File: config.mk
export PLATFORM = ihp-sg13g2
export DESIGN_NAME = xgmii_tx_scheduler
export DESIGN_NICKNAME = d
export VERILOG_FILES = /design/src/rtl/xgmii_tx_scheduler.sv
export SDC_FILE = /design/constraint.sdc
export NUM_CORES = 1
export LEC_CHECK = 0
export ABC_CLOCK_PERIOD_IN_PS = 1600
export BUFFER_PORTS_ARGS = -buffer_cell sg13g2_buf_2
export CAP_MARGIN = 20
export CORE_MARGIN = 20
export CORE_UTILIZATION = 48
export CTS_CLUSTER_SIZE = 8
export DETAILED_ROUTE_END_ITERATION = 10
export PLACE_DENSITY = 0.8
export SLEW_MARGIN = 20
export SYNTH_ARGS = -nofsm -noshare
export SYNTH_HDL_FRONTEND = slang
export SYNTH_SLANG_ARGS = --single-unit
File: constraint.sdc
create_clock -name sys_clk -period 1.6 [get_ports sys_clk]
set_input_delay 0.24 -clock sys_clk [delete_from_list [all_inputs] [get_ports sys_clk]]
set_output_delay 0.24 -clock sys_clk [all_outputs]
set_load 0.01 [all_outputs]
File: src/rtl/xgmii_tx_scheduler.sv
// Four-requester round-robin scheduler feeding one XGMII TX interface.
// Inserts an idle gap after every frame and aborts frames that run past MAX_BEATS beats.
module xgmii_tx_scheduler #(
  parameter int unsigned IFG_CYCLES = 2,
  parameter int unsigned MAX_BEATS  = 200
) (
  input  logic         sys_clk,
  input  logic         sys_rst,
  input  logic [3:0]   req,
  input  logic [3:0]   last,
  input  logic [255:0] txd_in,
  input  logic [31:0]  txc_in,
  output logic [3:0]   grant,
  output logic [63:0]  xgmii_txd,
  output logic [7:0]   xgmii_txc,
  output logic         busy,
  output logic [31:0]  frame_cnt,
  output logic [15:0]  abort_cnt
);

  localparam int unsigned N_REQ  = 4;
  localparam int unsigned SEL_W  = 2;
  localparam int unsigned BEAT_W = (MAX_BEATS > 1) ? $clog2(MAX_BEATS) : 1;
  localparam int unsigned IFG_W  = (IFG_CYCLES > 0) ? $clog2(IFG_CYCLES + 1) : 1;

  localparam logic [63:0] IDLE_TXD  = 64'h0707070707070707;
  localparam logic [63:0] ABORT_TXD = 64'hFEFEFEFEFEFEFEFE;
  localparam logic [7:0]  CTRL_ALL  = 8'hFF;
  localparam logic [15:0] ABORT_MAX = 16'hFFFF;

  typedef enum logic [1:0] {ST_IDLE, ST_XMIT, ST_ABORT, ST_IFG} state_e;

  // With no gap configured a finished frame goes straight back to arbitration.
  localparam state_e POST_FRAME = (IFG_CYCLES == 0) ? ST_IDLE : ST_IFG;

  state_e             state_q, state_d;
  logic [SEL_W-1:0]   sel_q, sel_d;
  logic [SEL_W-1:0]   rr_ptr_q, rr_ptr_d;
  logic [BEAT_W-1:0]  beat_q, beat_d;
  logic [IFG_W-1:0]   ifg_q, ifg_d;
  logic [3:0]         grant_q, grant_d;
  logic [63:0]        txd_q, txd_d;
  logic [7:0]         txc_q, txc_d;
  logic               busy_q, busy_d;
  logic [31:0]        frame_cnt_q, frame_cnt_d;
  logic [15:0]        abort_cnt_q, abort_cnt_d;

  logic [SEL_W-1:0]   win;
  logic [SEL_W-1:0]   idx;
  logic               found;
  logic [63:0]        beat_txd;
  logic [7:0]         beat_txc;
  logic               last_g;

  assign beat_txd = txd_in[{sel_q, 6'd0} +: 64];
  assign beat_txc = txc_in[{sel_q, 3'd0} +: 8];
  assign last_g   = last[sel_q];

  // Round-robin search starting at rr_ptr_q, ascending modulo four.
  always_comb begin
    found = 1'b0;
    win   = rr_ptr_q;
    idx   = rr_ptr_q;
    for (int unsigned k = 0; k < N_REQ; k++) begin
      idx = rr_ptr_q + SEL_W'(k);
      if (!found && req[idx]) begin
        found = 1'b1;
        win   = idx;
      end
    end
  end

  always_comb begin
    state_d     = state_q;
    sel_d       = sel_q;
    rr_ptr_d    = rr_ptr_q;
    beat_d      = beat_q;
    ifg_d       = ifg_q;
    grant_d     = grant_q;
    txd_d       = IDLE_TXD;
    txc_d       = CTRL_ALL;
    frame_cnt_d = frame_cnt_q;
    abort_cnt_d = abort_cnt_q;

    case (state_q)
      ST_IDLE: begin
        if (found) begin
          state_d  = ST_XMIT;
          sel_d    = win;
          grant_d  = 4'(1) << win;
          rr_ptr_d = win + SEL_W'(1);
          beat_d   = '0;
        end
      end
      ST_XMIT: begin
        // last wins over the beat limit, so a frame ending on the limit is not aborted.
        if (last_g) begin
          txd_d       = beat_txd;
          txc_d       = beat_txc;
          grant_d     = '0;
          frame_cnt_d = frame_cnt_q + 32'd1;
          ifg_d       = IFG_W'(IFG_CYCLES);
          state_d     = POST_FRAME;
        end else if (beat_q == BEAT_W'(MAX_BEATS - 1)) begin
          txd_d   = ABORT_TXD;
          txc_d   = CTRL_ALL;
          grant_d = '0;
          state_d = ST_ABORT;
          if (abort_cnt_q != ABORT_MAX) begin
            abort_cnt_d = abort_cnt_q + 16'd1;
          end
        end else begin
          txd_d  = beat_txd;
          txc_d  = beat_txc;
          beat_d = beat_q + BEAT_W'(1);
        end
      end
      ST_ABORT: begin
        ifg_d   = IFG_W'(IFG_CYCLES);
        state_d = POST_FRAME;
      end
      ST_IFG: begin
        if (ifg_q <= IFG_W'(1)) begin
          state_d = ST_IDLE;
        end else begin
          ifg_d = ifg_q - IFG_W'(1);
        end
      end
      default: begin
        state_d = ST_IDLE;
        grant_d = '0;
      end
    endcase

    busy_d = (state_d != ST_IDLE);
  end

  always_ff @(posedge sys_clk or negedge sys_rst) begin
    if (!sys_rst) begin
      state_q     <= ST_IDLE;
      sel_q       <= '0;
      rr_ptr_q    <= '0;
      beat_q      <= '0;
      ifg_q       <= '0;
      grant_q     <= '0;
      txd_q       <= IDLE_TXD;
      txc_q       <= CTRL_ALL;
      busy_q      <= 1'b0;
      frame_cnt_q <= '0;
      abort_cnt_q <= '0;
    end else begin
      state_q     <= state_d;
      sel_q       <= sel_d;
      rr_ptr_q    <= rr_ptr_d;
      beat_q      <= beat_d;
      ifg_q       <= ifg_d;
      grant_q     <= grant_d;
      txd_q       <= txd_d;
      txc_q       <= txc_d;
      busy_q      <= busy_d;
      frame_cnt_q <= frame_cnt_d;
      abort_cnt_q <= abort_cnt_d;
    end
  end

  assign grant     = grant_q;
  assign xgmii_txd = txd_q;
  assign xgmii_txc = txc_q;
  assign busy      = busy_q;
  assign frame_cnt = frame_cnt_q;
  assign abort_cnt = abort_cnt_q;

endmodule

==> results of run 1 <==
worst max-delay path, cell delays in order (launching register included):
cell	delay (ns)
dfrbpq_1	0.23
and3_1	0.16
and3_1	0.14
nand4_1	0.18
nor3_2	0.23
buf_8	0.15
nand4_1	0.14
xnor2_1	0.12
cells by family (layout without fill, tap and decap cells):
kind of cell | Yosys count | in the layout | share of synthesized area (%)
AOI/OAI and AO/OA | 41 | 41 | 2.86
muxes | 90 | 90 | 22.1
and+or+nand+nor | 262 | 262 | 16.5
buffers and inverters | 103 | 621 | 5.39
xor gates and xnor gates | 41 | 41 | 4.22
DFF | 141 | 141 | 49.0
metal layers:
metal   wire, µm  vias up
Metal2     21000     3378
Metal5        15        -
Metal4      1200        2
Metal3     20600      188
Metal1         -     3604
sequential cells by signal, indices dropped and copies added, names as in the netlist:
| signal | cells |
|---|---|
| xgmii_txd | 64 |
| frame_cnt | 32 |
| abort_cnt | 16 |
| beat_q | 8 |
| xgmii_txc | 8 |
| grant | 4 |
| ifg_q | 2 |
| rr_ptr_q | 2 |
| sel_q | 2 |
| state_q | 2 |
| busy | 1 |
final timing paths:
check                                       endpoint  slack [ns]  depth (start not counted)
min                           xgmii_txd[9]$_DFF_PN1_        0.13                          3
max                        frame_cnt[28]$_DFFE_PN0P_        0.13                          7
max reg2reg                frame_cnt[28]$_DFFE_PN0P_        0.13                          7
min reg2reg                frame_cnt[31]$_DFFE_PN0P_        0.28                          1
min in group asynchronous   abort_cnt[2]$_DFFE_PN0P_        0.20                          2
max in group asynchronous  frame_cnt[14]$_DFFE_PN0P_        0.69                          6
stage by stage:
step | instances | cell area (µm²) | worst slack [ns] | utilization (%)
4_1_cts | 1196 | 19700 | 0.0694 | 69.4
3_3_place_gp | 1132 | 18100 | 0.136 | 63.8
6_report | 1196 | 19700 | 0.129 | 69.4
2_1_floorplan | 678 | 14100 | 0.278 | -
5_1_grt | 1196 | 19700 | 0.00155 | 69.4
3_5_place_dp | 1134 | 18100 | 0.0800 | 63.8
placed cells by master (no fill, tap or decap), drive strengths merged, types with 8 or more instances in the layout:
| cell | synthesis | final |
|---|---|---|
| inv | 48 | 61 |
| nor2 | 46 | 46 |
| xnor2 | 34 | 34 |
| o21ai | 23 | 23 |
| and3 | 11 | 11 |
| mux4 | 74 | 74 |
| mux2 | 16 | 16 |
| nand2b | 8 | 8 |
| dfrbpq | 141 | 141 |
| buf | 55 | 560 |
| nand3 | 25 | 25 |
| nand4 | 18 | 18 |
| nand2 | 113 | 113 |
| a21oi | 9 | 9 |
area by class of cell:
cell class,count,share of cell area [%]
timing repair buffer,511,23.1
clock buffer,49,7.63
inverter,48,1.32
sequential,141,35.0
multi-input combinational,434,32.6
clock inverter,13,0.359
timing repair:
action	CTS	global route
setup endpoints to repair	0	9
hold buffers	0	0
gates resized for setup	0	2
synth_stat cells:
cell type  count
nor2b_1        3
buf_2         20
and4_1         6
nand2b_1       7
nor4_1         5
buf_4          2
or3_1          4
buf_1         30
a22oi_1        3
nor2b_2        1
nand2b_2       1
nor4_2         2
dfrbpq_1     141
mux4_1        74
and2_1         6
or2_1          3
a21o_1         4
nand4_1       18
and3_1        11
nor2_2         6
or4_1          1
nand2_1      112
buf_8          3
nand3_1       25
a21oi_1        9
nor3_2         3
mux2_1        16
a221oi_1       2
o21ai_1       23
nor2_1        40
xnor2_1       34
inv_1         48
xor2_1         7
nand3b_1       4
nor3_1         3
nand2_2        1
power by group through the flow:
stage / sequential (mW) / clock [mW] / combinational, mW
after floorplan: 6.89 / 0 / 3.91
after global placement: 6.86 / 0 / 5.89
after detailed placement: 6.90 / 0 / 5.94
after CTS: 6.87 / 4.29 / 5.97
after global routing: 6.94 / 4.46 / 6.38
final: 6.86 / 4.24 / 5.98
==> flow_summary.ini, run 1 <==
[logic_synthesis]
ys_seq_area_share_pct = 49.0
yosysUniqueCellTypes = 36
yosys.area.top_type = dfrbpq_1
ys_warn_count = 1
syn_avg_cell_area_um2 = 20.8
synthTopCellsByArea = dfrbpq_1 (49%), mux4_1 (20%), nand2_1 (5.8%)
ys_ff_latch = 141
syn_inst = 678
syn_area_um2 = 14100
syn-num-nets = 976
synth_top_cell_area_share_pct = 49.0

[timing]
slew_viol_final = 0
setup_viol = 0
drv_fanout = 1
rsz0062_at_grt = false
post-route-period-util_pct = 91.9
hold_ws_ns = 0.130
fmax_mhz = 680
finalHoldViolations = 0
worst_pin_slew_ns = 0.384
finalSetupTns_ns = 0
relSlewSlack_pct = 84.7
fin_skew_ns = 0.0104
min_period_ns = 1.47

[setup_path]
path_class = reg -> reg
endpoint_kind = register
cp_data_arrival_time_ns = 1.72
required_ns = 1.84
r2r_start = frame_cnt[7]$_DFFE_PN0P_
crit_start = frame_cnt[7]$_DFFE_PN0P_
cp-start-kind = register
cp_max_fo = 8

[layout]
regArea_um2 = 6910
n_antenna_cell = 0
drive_gt1_share_pct = 41.6
syn_to_final_growth_pct = 40.0
multi_input_area_um2 = 6430
nFillCells = 1254
fin_nets = 1483

[power_and_ir_drop]
p_leak_nw = 713
pwr_density_cell_nw_per_um2 = 866
irDropWorstVdd_uv = 25800
p_clk_share_pct = 24.8
intPower_mw = 12.7
power_frac_comb_pct = 35.0
swShare_pct = 25.6
p_switching_mw = 4.38
pwr-share-seq_pct = 40.1
p_total_mw = 17.1

[grt]
grt_pass1_wl_um = 60400
grtUsageTotal_pct = 12.5
grt-busiest-layer = Metal2
overflow = 0
grt_antenna_before_repair = 0
grt_util_metal4_pct = 0.0495
grt_pass1_vias = 7318
grt_max_degree = 17
metal3_usage_pct = 21.6
grtUsagemetal2_pct = 29.0

[clocking]
htreeDepth = 5
cts_num_sinks = 141
cts-root-buf = buf_8
cts_setup_buffers = 0
cts_buffers = 49
clockBufferDepth = 3
cts_tree = done
clock_latency_ns = 0.37
clk_pin_slew_worst_paths_ns = 0.02

[floorplanning]
die_height_um = 211
pin_count = 423
num_rows = 44
initial_core_util_pct = 49.6
die-area_um2 = 44700
taps = 0
core-area_um2 = 28400
fp.dieW_um = 211

[route]
ant_nets = 0
post_drt_wl_per_cell_um = 35.8
postRouteWirelength_um = 42800
drc = 0
drtPass1Iterations = 4
vias = 7172
vias_per_cell = 6.00
drt_iter0_drc = 381

[hold_path]
hp-class = in -> reg
worstHoldStart = txd_in[73]

[placed_design]
dp_hpwl_um = 36300
globalplace.congestion = 0.748
io_buffers = 422

[flow_run]
drv_cap = 0

[run_status]
violations = max-fanout violations
outcome = complete, but fails checks
Note: power is estimated with default switching activity, not from simulation.
==> inputs of run 2 (changes only) <==
Settings changed: REMOVE_ABC_BUFFERS from default to 1.
==> flow_summary.ini, run 2 (synthesis results as in run 1) <==
[timing]
rsz0062_at_grt = false
min_period_ns = 1.48
relSlewSlack_pct = 82.5
fin_skew_ns = 0.00478
fmax_mhz = 678
finalHoldViolations = 0
setup_viol = 0
finalSetupTns_ns = 0
drv_fanout = 1
post-route-period-util_pct = 92.3
worst_pin_slew_ns = 0.440
slew_viol_final = 0
hold_ws_ns = 0.136

[layout]
fin_nets = 1470
drive_gt1_share_pct = 41.8
syn_to_final_growth_pct = 39.0
final_cell_area_um2 = 19600
final_common_cell = buf_2
largest_reg_flops = 64
final_cell_mix = buf_2 (430), dfrbpq_1 (141), nand2_1 (112)
n_antenna_cell = 0
nFillCells = 1295

[clocking]
cts_buffers = 49
cts_setup_buffers = 0
clk_pin_slew_worst_paths_ns = 0.02
cts_resized = 0
clockBufferDepth = 3
cts-root-buf = buf_8
htreeDepth = 5
clock_latency_ns = 0.37
cts_hold_buf = 0
cts_tree = done
cts_num_sinks = 141

[route]
drtPass1Iterations = 4
drt_iter0_drc = 368
postRouteWirelength_um = 40100
drc = 0
ant_nets = 0
vias_per_cell = 5.76
vias = 6813
post_drt_wl_per_cell_um = 33.9

[grt]
grtUsageTotal_pct = 11.7
grt_max_degree = 17
grt_antenna_before_repair = 0
grt_pass1_wl_um = 57500
grt_pass1_vias = 7256
overflow = 0

[setup_path]
cp_num_cells = 7
cp-start-kind = register
path_class = reg -> reg
cp_num_buf_inv = 1
max_stage_delay_ns = 0.31
cp_data_arrival_time_ns = 1.72
crit_start = sel_q[1]$_DFFE_PN0P_
path_cells = mux2_1 > and3_1 > nor2_2 > nor3_2 > buf_1 > nand4_1 > xnor2_1
endpoint_kind = register
rr_worst_depth = 7
cp_max_fo = 7
reg2reg_slack_ns = 0.12
required_ns = 1.84
cp_top_family = simple AND/OR/NAND/NOR gates
endpoint = frame_cnt[31]$_DFFE_PN0P_
rr_endpoint = frame_cnt[31]$_DFFE_PN0P_
r2r_start = sel_q[1]$_DFFE_PN0P_
crit_path_top_delay_cell = dfrbpq_1

[placed_design]
place_area_um2 = 18000
io_buffers = 422
dp_hpwl_um = 33700
globalplace.congestion = 0.703

[floorplanning]
initial_core_util_pct = 49.6
die_height_um = 211
pin_count = 423
core-area_um2 = 28400
die-area_um2 = 44700
num_rows = 44
taps = 0
fp.dieW_um = 211

[power_and_ir_drop]
p_switching_mw = 4.30
p_total_mw = 16.9
irDropWorstVdd_uv = 20100
pwr-share-seq_pct = 40.8
power_frac_comb_pct = 34.3
p_leak_nw = 715
p_clk_share_pct = 24.9
pwr_density_cell_nw_per_um2 = 864
swShare_pct = 25.4
intPower_mw = 12.6

[run_status]
violations = max-fanout violations
outcome = complete, but fails checks

[flow_run]
drv_cap = 0

[hold_path]
hp-class = in -> reg
## run 2: cell count changes in the layout (fill, tap and decap cells not counted)
cell    change
nor3_2      -1
buf_1      -12
buf_8       -1
buf_4       -2
buf_2       +2
nor3_1      +1
## run 2: worst min-delay path by stage
stage                                    startpoint                         to  cells after the start
final                                    txc_in[10]     xgmii_txc[2]$_DFF_PN1_                      3
after global routing                     txc_in[10]     xgmii_txc[2]$_DFF_PN1_                      3
after CTS                                txc_in[10]     xgmii_txc[2]$_DFF_PN1_                      3
after detailed placement  frame_cnt[31]$_DFFE_PN0P_  frame_cnt[31]$_DFFE_PN0P_                      1
after global placement    frame_cnt[31]$_DFFE_PN0P_  frame_cnt[31]$_DFFE_PN0P_                      1
after floorplan               beat_q[6]$_DFFE_PN0P_      beat_q[6]$_DFFE_PN0P_                      2
## run 2: metal layers
layer,global-route usage [%],vias to the layer above,wire [µm]
Metal5,0,-,0
Metal4,0.287,0,756
Metal3,19.3,114,18300
Metal2,28.1,3122,21000
Metal1,-,3577,-
## run 2: worst register-to-register path: cells and delay by family, from the launching register on
family | cells | stage delay (ns)
XOR/XNOR | 1 | 0.12
buffers and inverters | 1 | 0.16
flip-flops | 1 | 0.31
multiplexers | 1 | 0.18
AND/OR/NAND/NOR | 4 | 0.59
## run 2: cell type report
type / count / area (µm²) / share of cell area, %
Clock buffer: 49 / 1500 / 7.68
Clock inverter: 13 / 70.8 / 0.361
Inverter: 48 / 261 / 1.33
Multi-Input combinational cell: 434 / 6430 / 32.8
Sequential cell: 141 / 6910 / 35.2
Timing Repair Buffer: 498 / 4430 / 22.6
## run 2: metrics by stage
| stage | utilization, % | setup slack [ns] | cells |
|---|---|---|---|
| after floorplan | - | -2.22 | 623 |
| after global placement | 63.4 | 0.163 | 1121 |
| after detailed placement | 63.4 | 0.128 | 1121 |
| after CTS | 69.0 | 0.121 | 1183 |
| after global routing | 69.0 | 0.00394 | 1183 |
| final | 69.0 | 0.124 | 1183 |
## run 2: power groups by stage
stage / logic, mW / registers [mW] / clock network [mW]
finish: 5.81 / 6.91 / 4.22
global route: 6.19 / 7.00 / 4.43
CTS: 5.81 / 6.91 / 4.26
detailed placement: 5.78 / 6.94 / 0
global placement: 5.71 / 6.90 / 0
floorplan: 3.48 / 7.28 / 0
==> inputs of run 3 (changes only) <==
Settings changed: MAX_ROUTING_LAYER from default to Metal4.
==> flow_summary.ini, run 3 (synthesis results as in run 1) <==
[grt]
grt_pass1_wl_um = 57500
grtUsageTotal_pct = 16.2
grt_max_degree = 17
overflow = 0
grt_antenna_before_repair = 0
grt_pass1_vias = 7303

[floorplanning]
die-area_um2 = 44700
taps = 0
initial_core_util_pct = 49.6
fp.dieW_um = 211
core-area_um2 = 28400
pin_count = 423
num_rows = 44
die_height_um = 211

[setup_path]
crit_path_top_delay_cell = dfrbpq_1
cp_max_fo = 7
path_cells = mux2_1 > and3_1 > nor2_2 > nor3_2 > buf_1 > nand4_1 > xnor2_1
cp_data_arrival_time_ns = 1.72
path_class = reg -> reg
required_ns = 1.85
cp_top_family = simple AND/OR/NAND/NOR gates
cp_num_buf_inv = 1
max_stage_delay_ns = 0.31
cp-start-kind = register
endpoint_kind = register

[power_and_ir_drop]
p_leak_nw = 715
pwr_density_cell_nw_per_um2 = 864
irDropWorstVdd_uv = 20100

[layout]
final_common_cell = buf_2
final_cell_area_um2 = 19600
final_cell_mix = buf_2 (430), dfrbpq_1 (141), nand2_1 (112)
syn_to_final_growth_pct = 39.0
largest_reg_flops = 64
n_antenna_cell = 0
drive_gt1_share_pct = 41.8
fin_util_pct = 69.0
fin_nets = 1470

[timing]
drv_fanout = 1
setup_ws_ns = 0.131
setup_viol = 0
finalHoldViolations = 0
relSlewSlack_pct = 83.0
post-route-period-util_pct = 91.8
rsz0062_at_grt = false
min_period_ns = 1.47
worst_pin_slew_ns = 0.425
fmax_mhz = 681
slew_viol_final = 0
fin_skew_ns = 0.00490

[clocking]
cts_num_sinks = 141
htreeDepth = 5
cts_hold_buf = 0
clock_latency_ns = 0.37
cts_setup_buffers = 0
cts-root-buf = buf_8
cts_buffers = 49
clk_pin_slew_worst_paths_ns = 0.02
cts_tree = done
clockBufferDepth = 3
cts_resized = 0

[route]
post_drt_wl_per_cell_um = 33.9
postRouteWirelength_um = 40100
vias = 6787
vias_per_cell = 5.74
drtPass1Iterations = 4
ant_nets = 0
drc = 0
drt_iter0_drc = 324

[run_status]
outcome = complete, but fails checks
violations = max-fanout violations

[placed_design]
globalplace.congestion = 0.892
io_buffers = 422
dp_hpwl_um = 33700
place_area_um2 = 18000
dp_slack_ns = 0.128

[hold_path]
hp-class = in -> reg

[flow_run]
drv_cap = 0
run 3: through the flow:
step | power, mW | std cells | hold slack [ns] | setup TNS (ns)
6_report | 16.9 | 1183 | 0.133 | 0
5_1_grt | 17.6 | 1183 | 0.105 | 0
4_1_cts | 17.0 | 1183 | 0.117 | 0
3_5_place_dp | 12.7 | 1121 | 0.273 | 0
3_3_place_gp | 12.6 | 1121 | 0.269 | 0
2_1_floorplan | 10.8 | 623 | 0.280 | -255.10
run 3: path summary, 6_finish.rpt:
kind                                            from                        end  slack (ns)  cells after the start
min reg2reg                frame_cnt[31]$_DFFE_PN0P_  frame_cnt[31]$_DFFE_PN0P_        0.28                      1
max                             sel_q[1]$_DFFE_PN0P_  frame_cnt[20]$_DFFE_PN0P_        0.13                      7
max reg2reg                     sel_q[1]$_DFFE_PN0P_  frame_cnt[20]$_DFFE_PN0P_        0.13                      7
max in group asynchronous                    sys_rst    xgmii_txd[51]$_DFF_PN0_        0.94                      4
min                                       txc_in[10]     xgmii_txc[2]$_DFF_PN1_        0.13                      3
min in group asynchronous                    sys_rst       state_q[0]$_DFF_PN0_        0.29                      2
run 3: power breakdown:
group	switching, mW	internal (mW)	total [mW]
clock	1.24	2.98	4.22
sequential	0.421	6.49	6.91
combinational	2.63	3.17	5.80
total	4.29	12.6	16.9
run 3: worst register-to-register path: cells and delay by family (launching register included):
family        cells  stage delay (ns)
xor+xnor          1             0.12
buf+inv           1             0.16
flops             1             0.31
mux               1             0.17
simple gates      4             0.60
run 3: metal layers:
layer	share of wire (%)	track usage [%]	up-vias	wire length [µm]
Metal1	-	-	3576	-
Metal2	52	28.2	3106	20800
Metal5	0	-	-	0
Metal3	46	19.3	105	18300
Metal4	2.3	0.257	0	936
run 3: layout make-up:
class                           count  area [µm²]
Fill cell                        1295        8820
Multi-Input combinational cell    434        6430
Clock inverter                     13        70.8
Inverter                           48         261
Clock buffer                       49        1500
Timing Repair Buffer              498        4430
Sequential cell                   141        6910
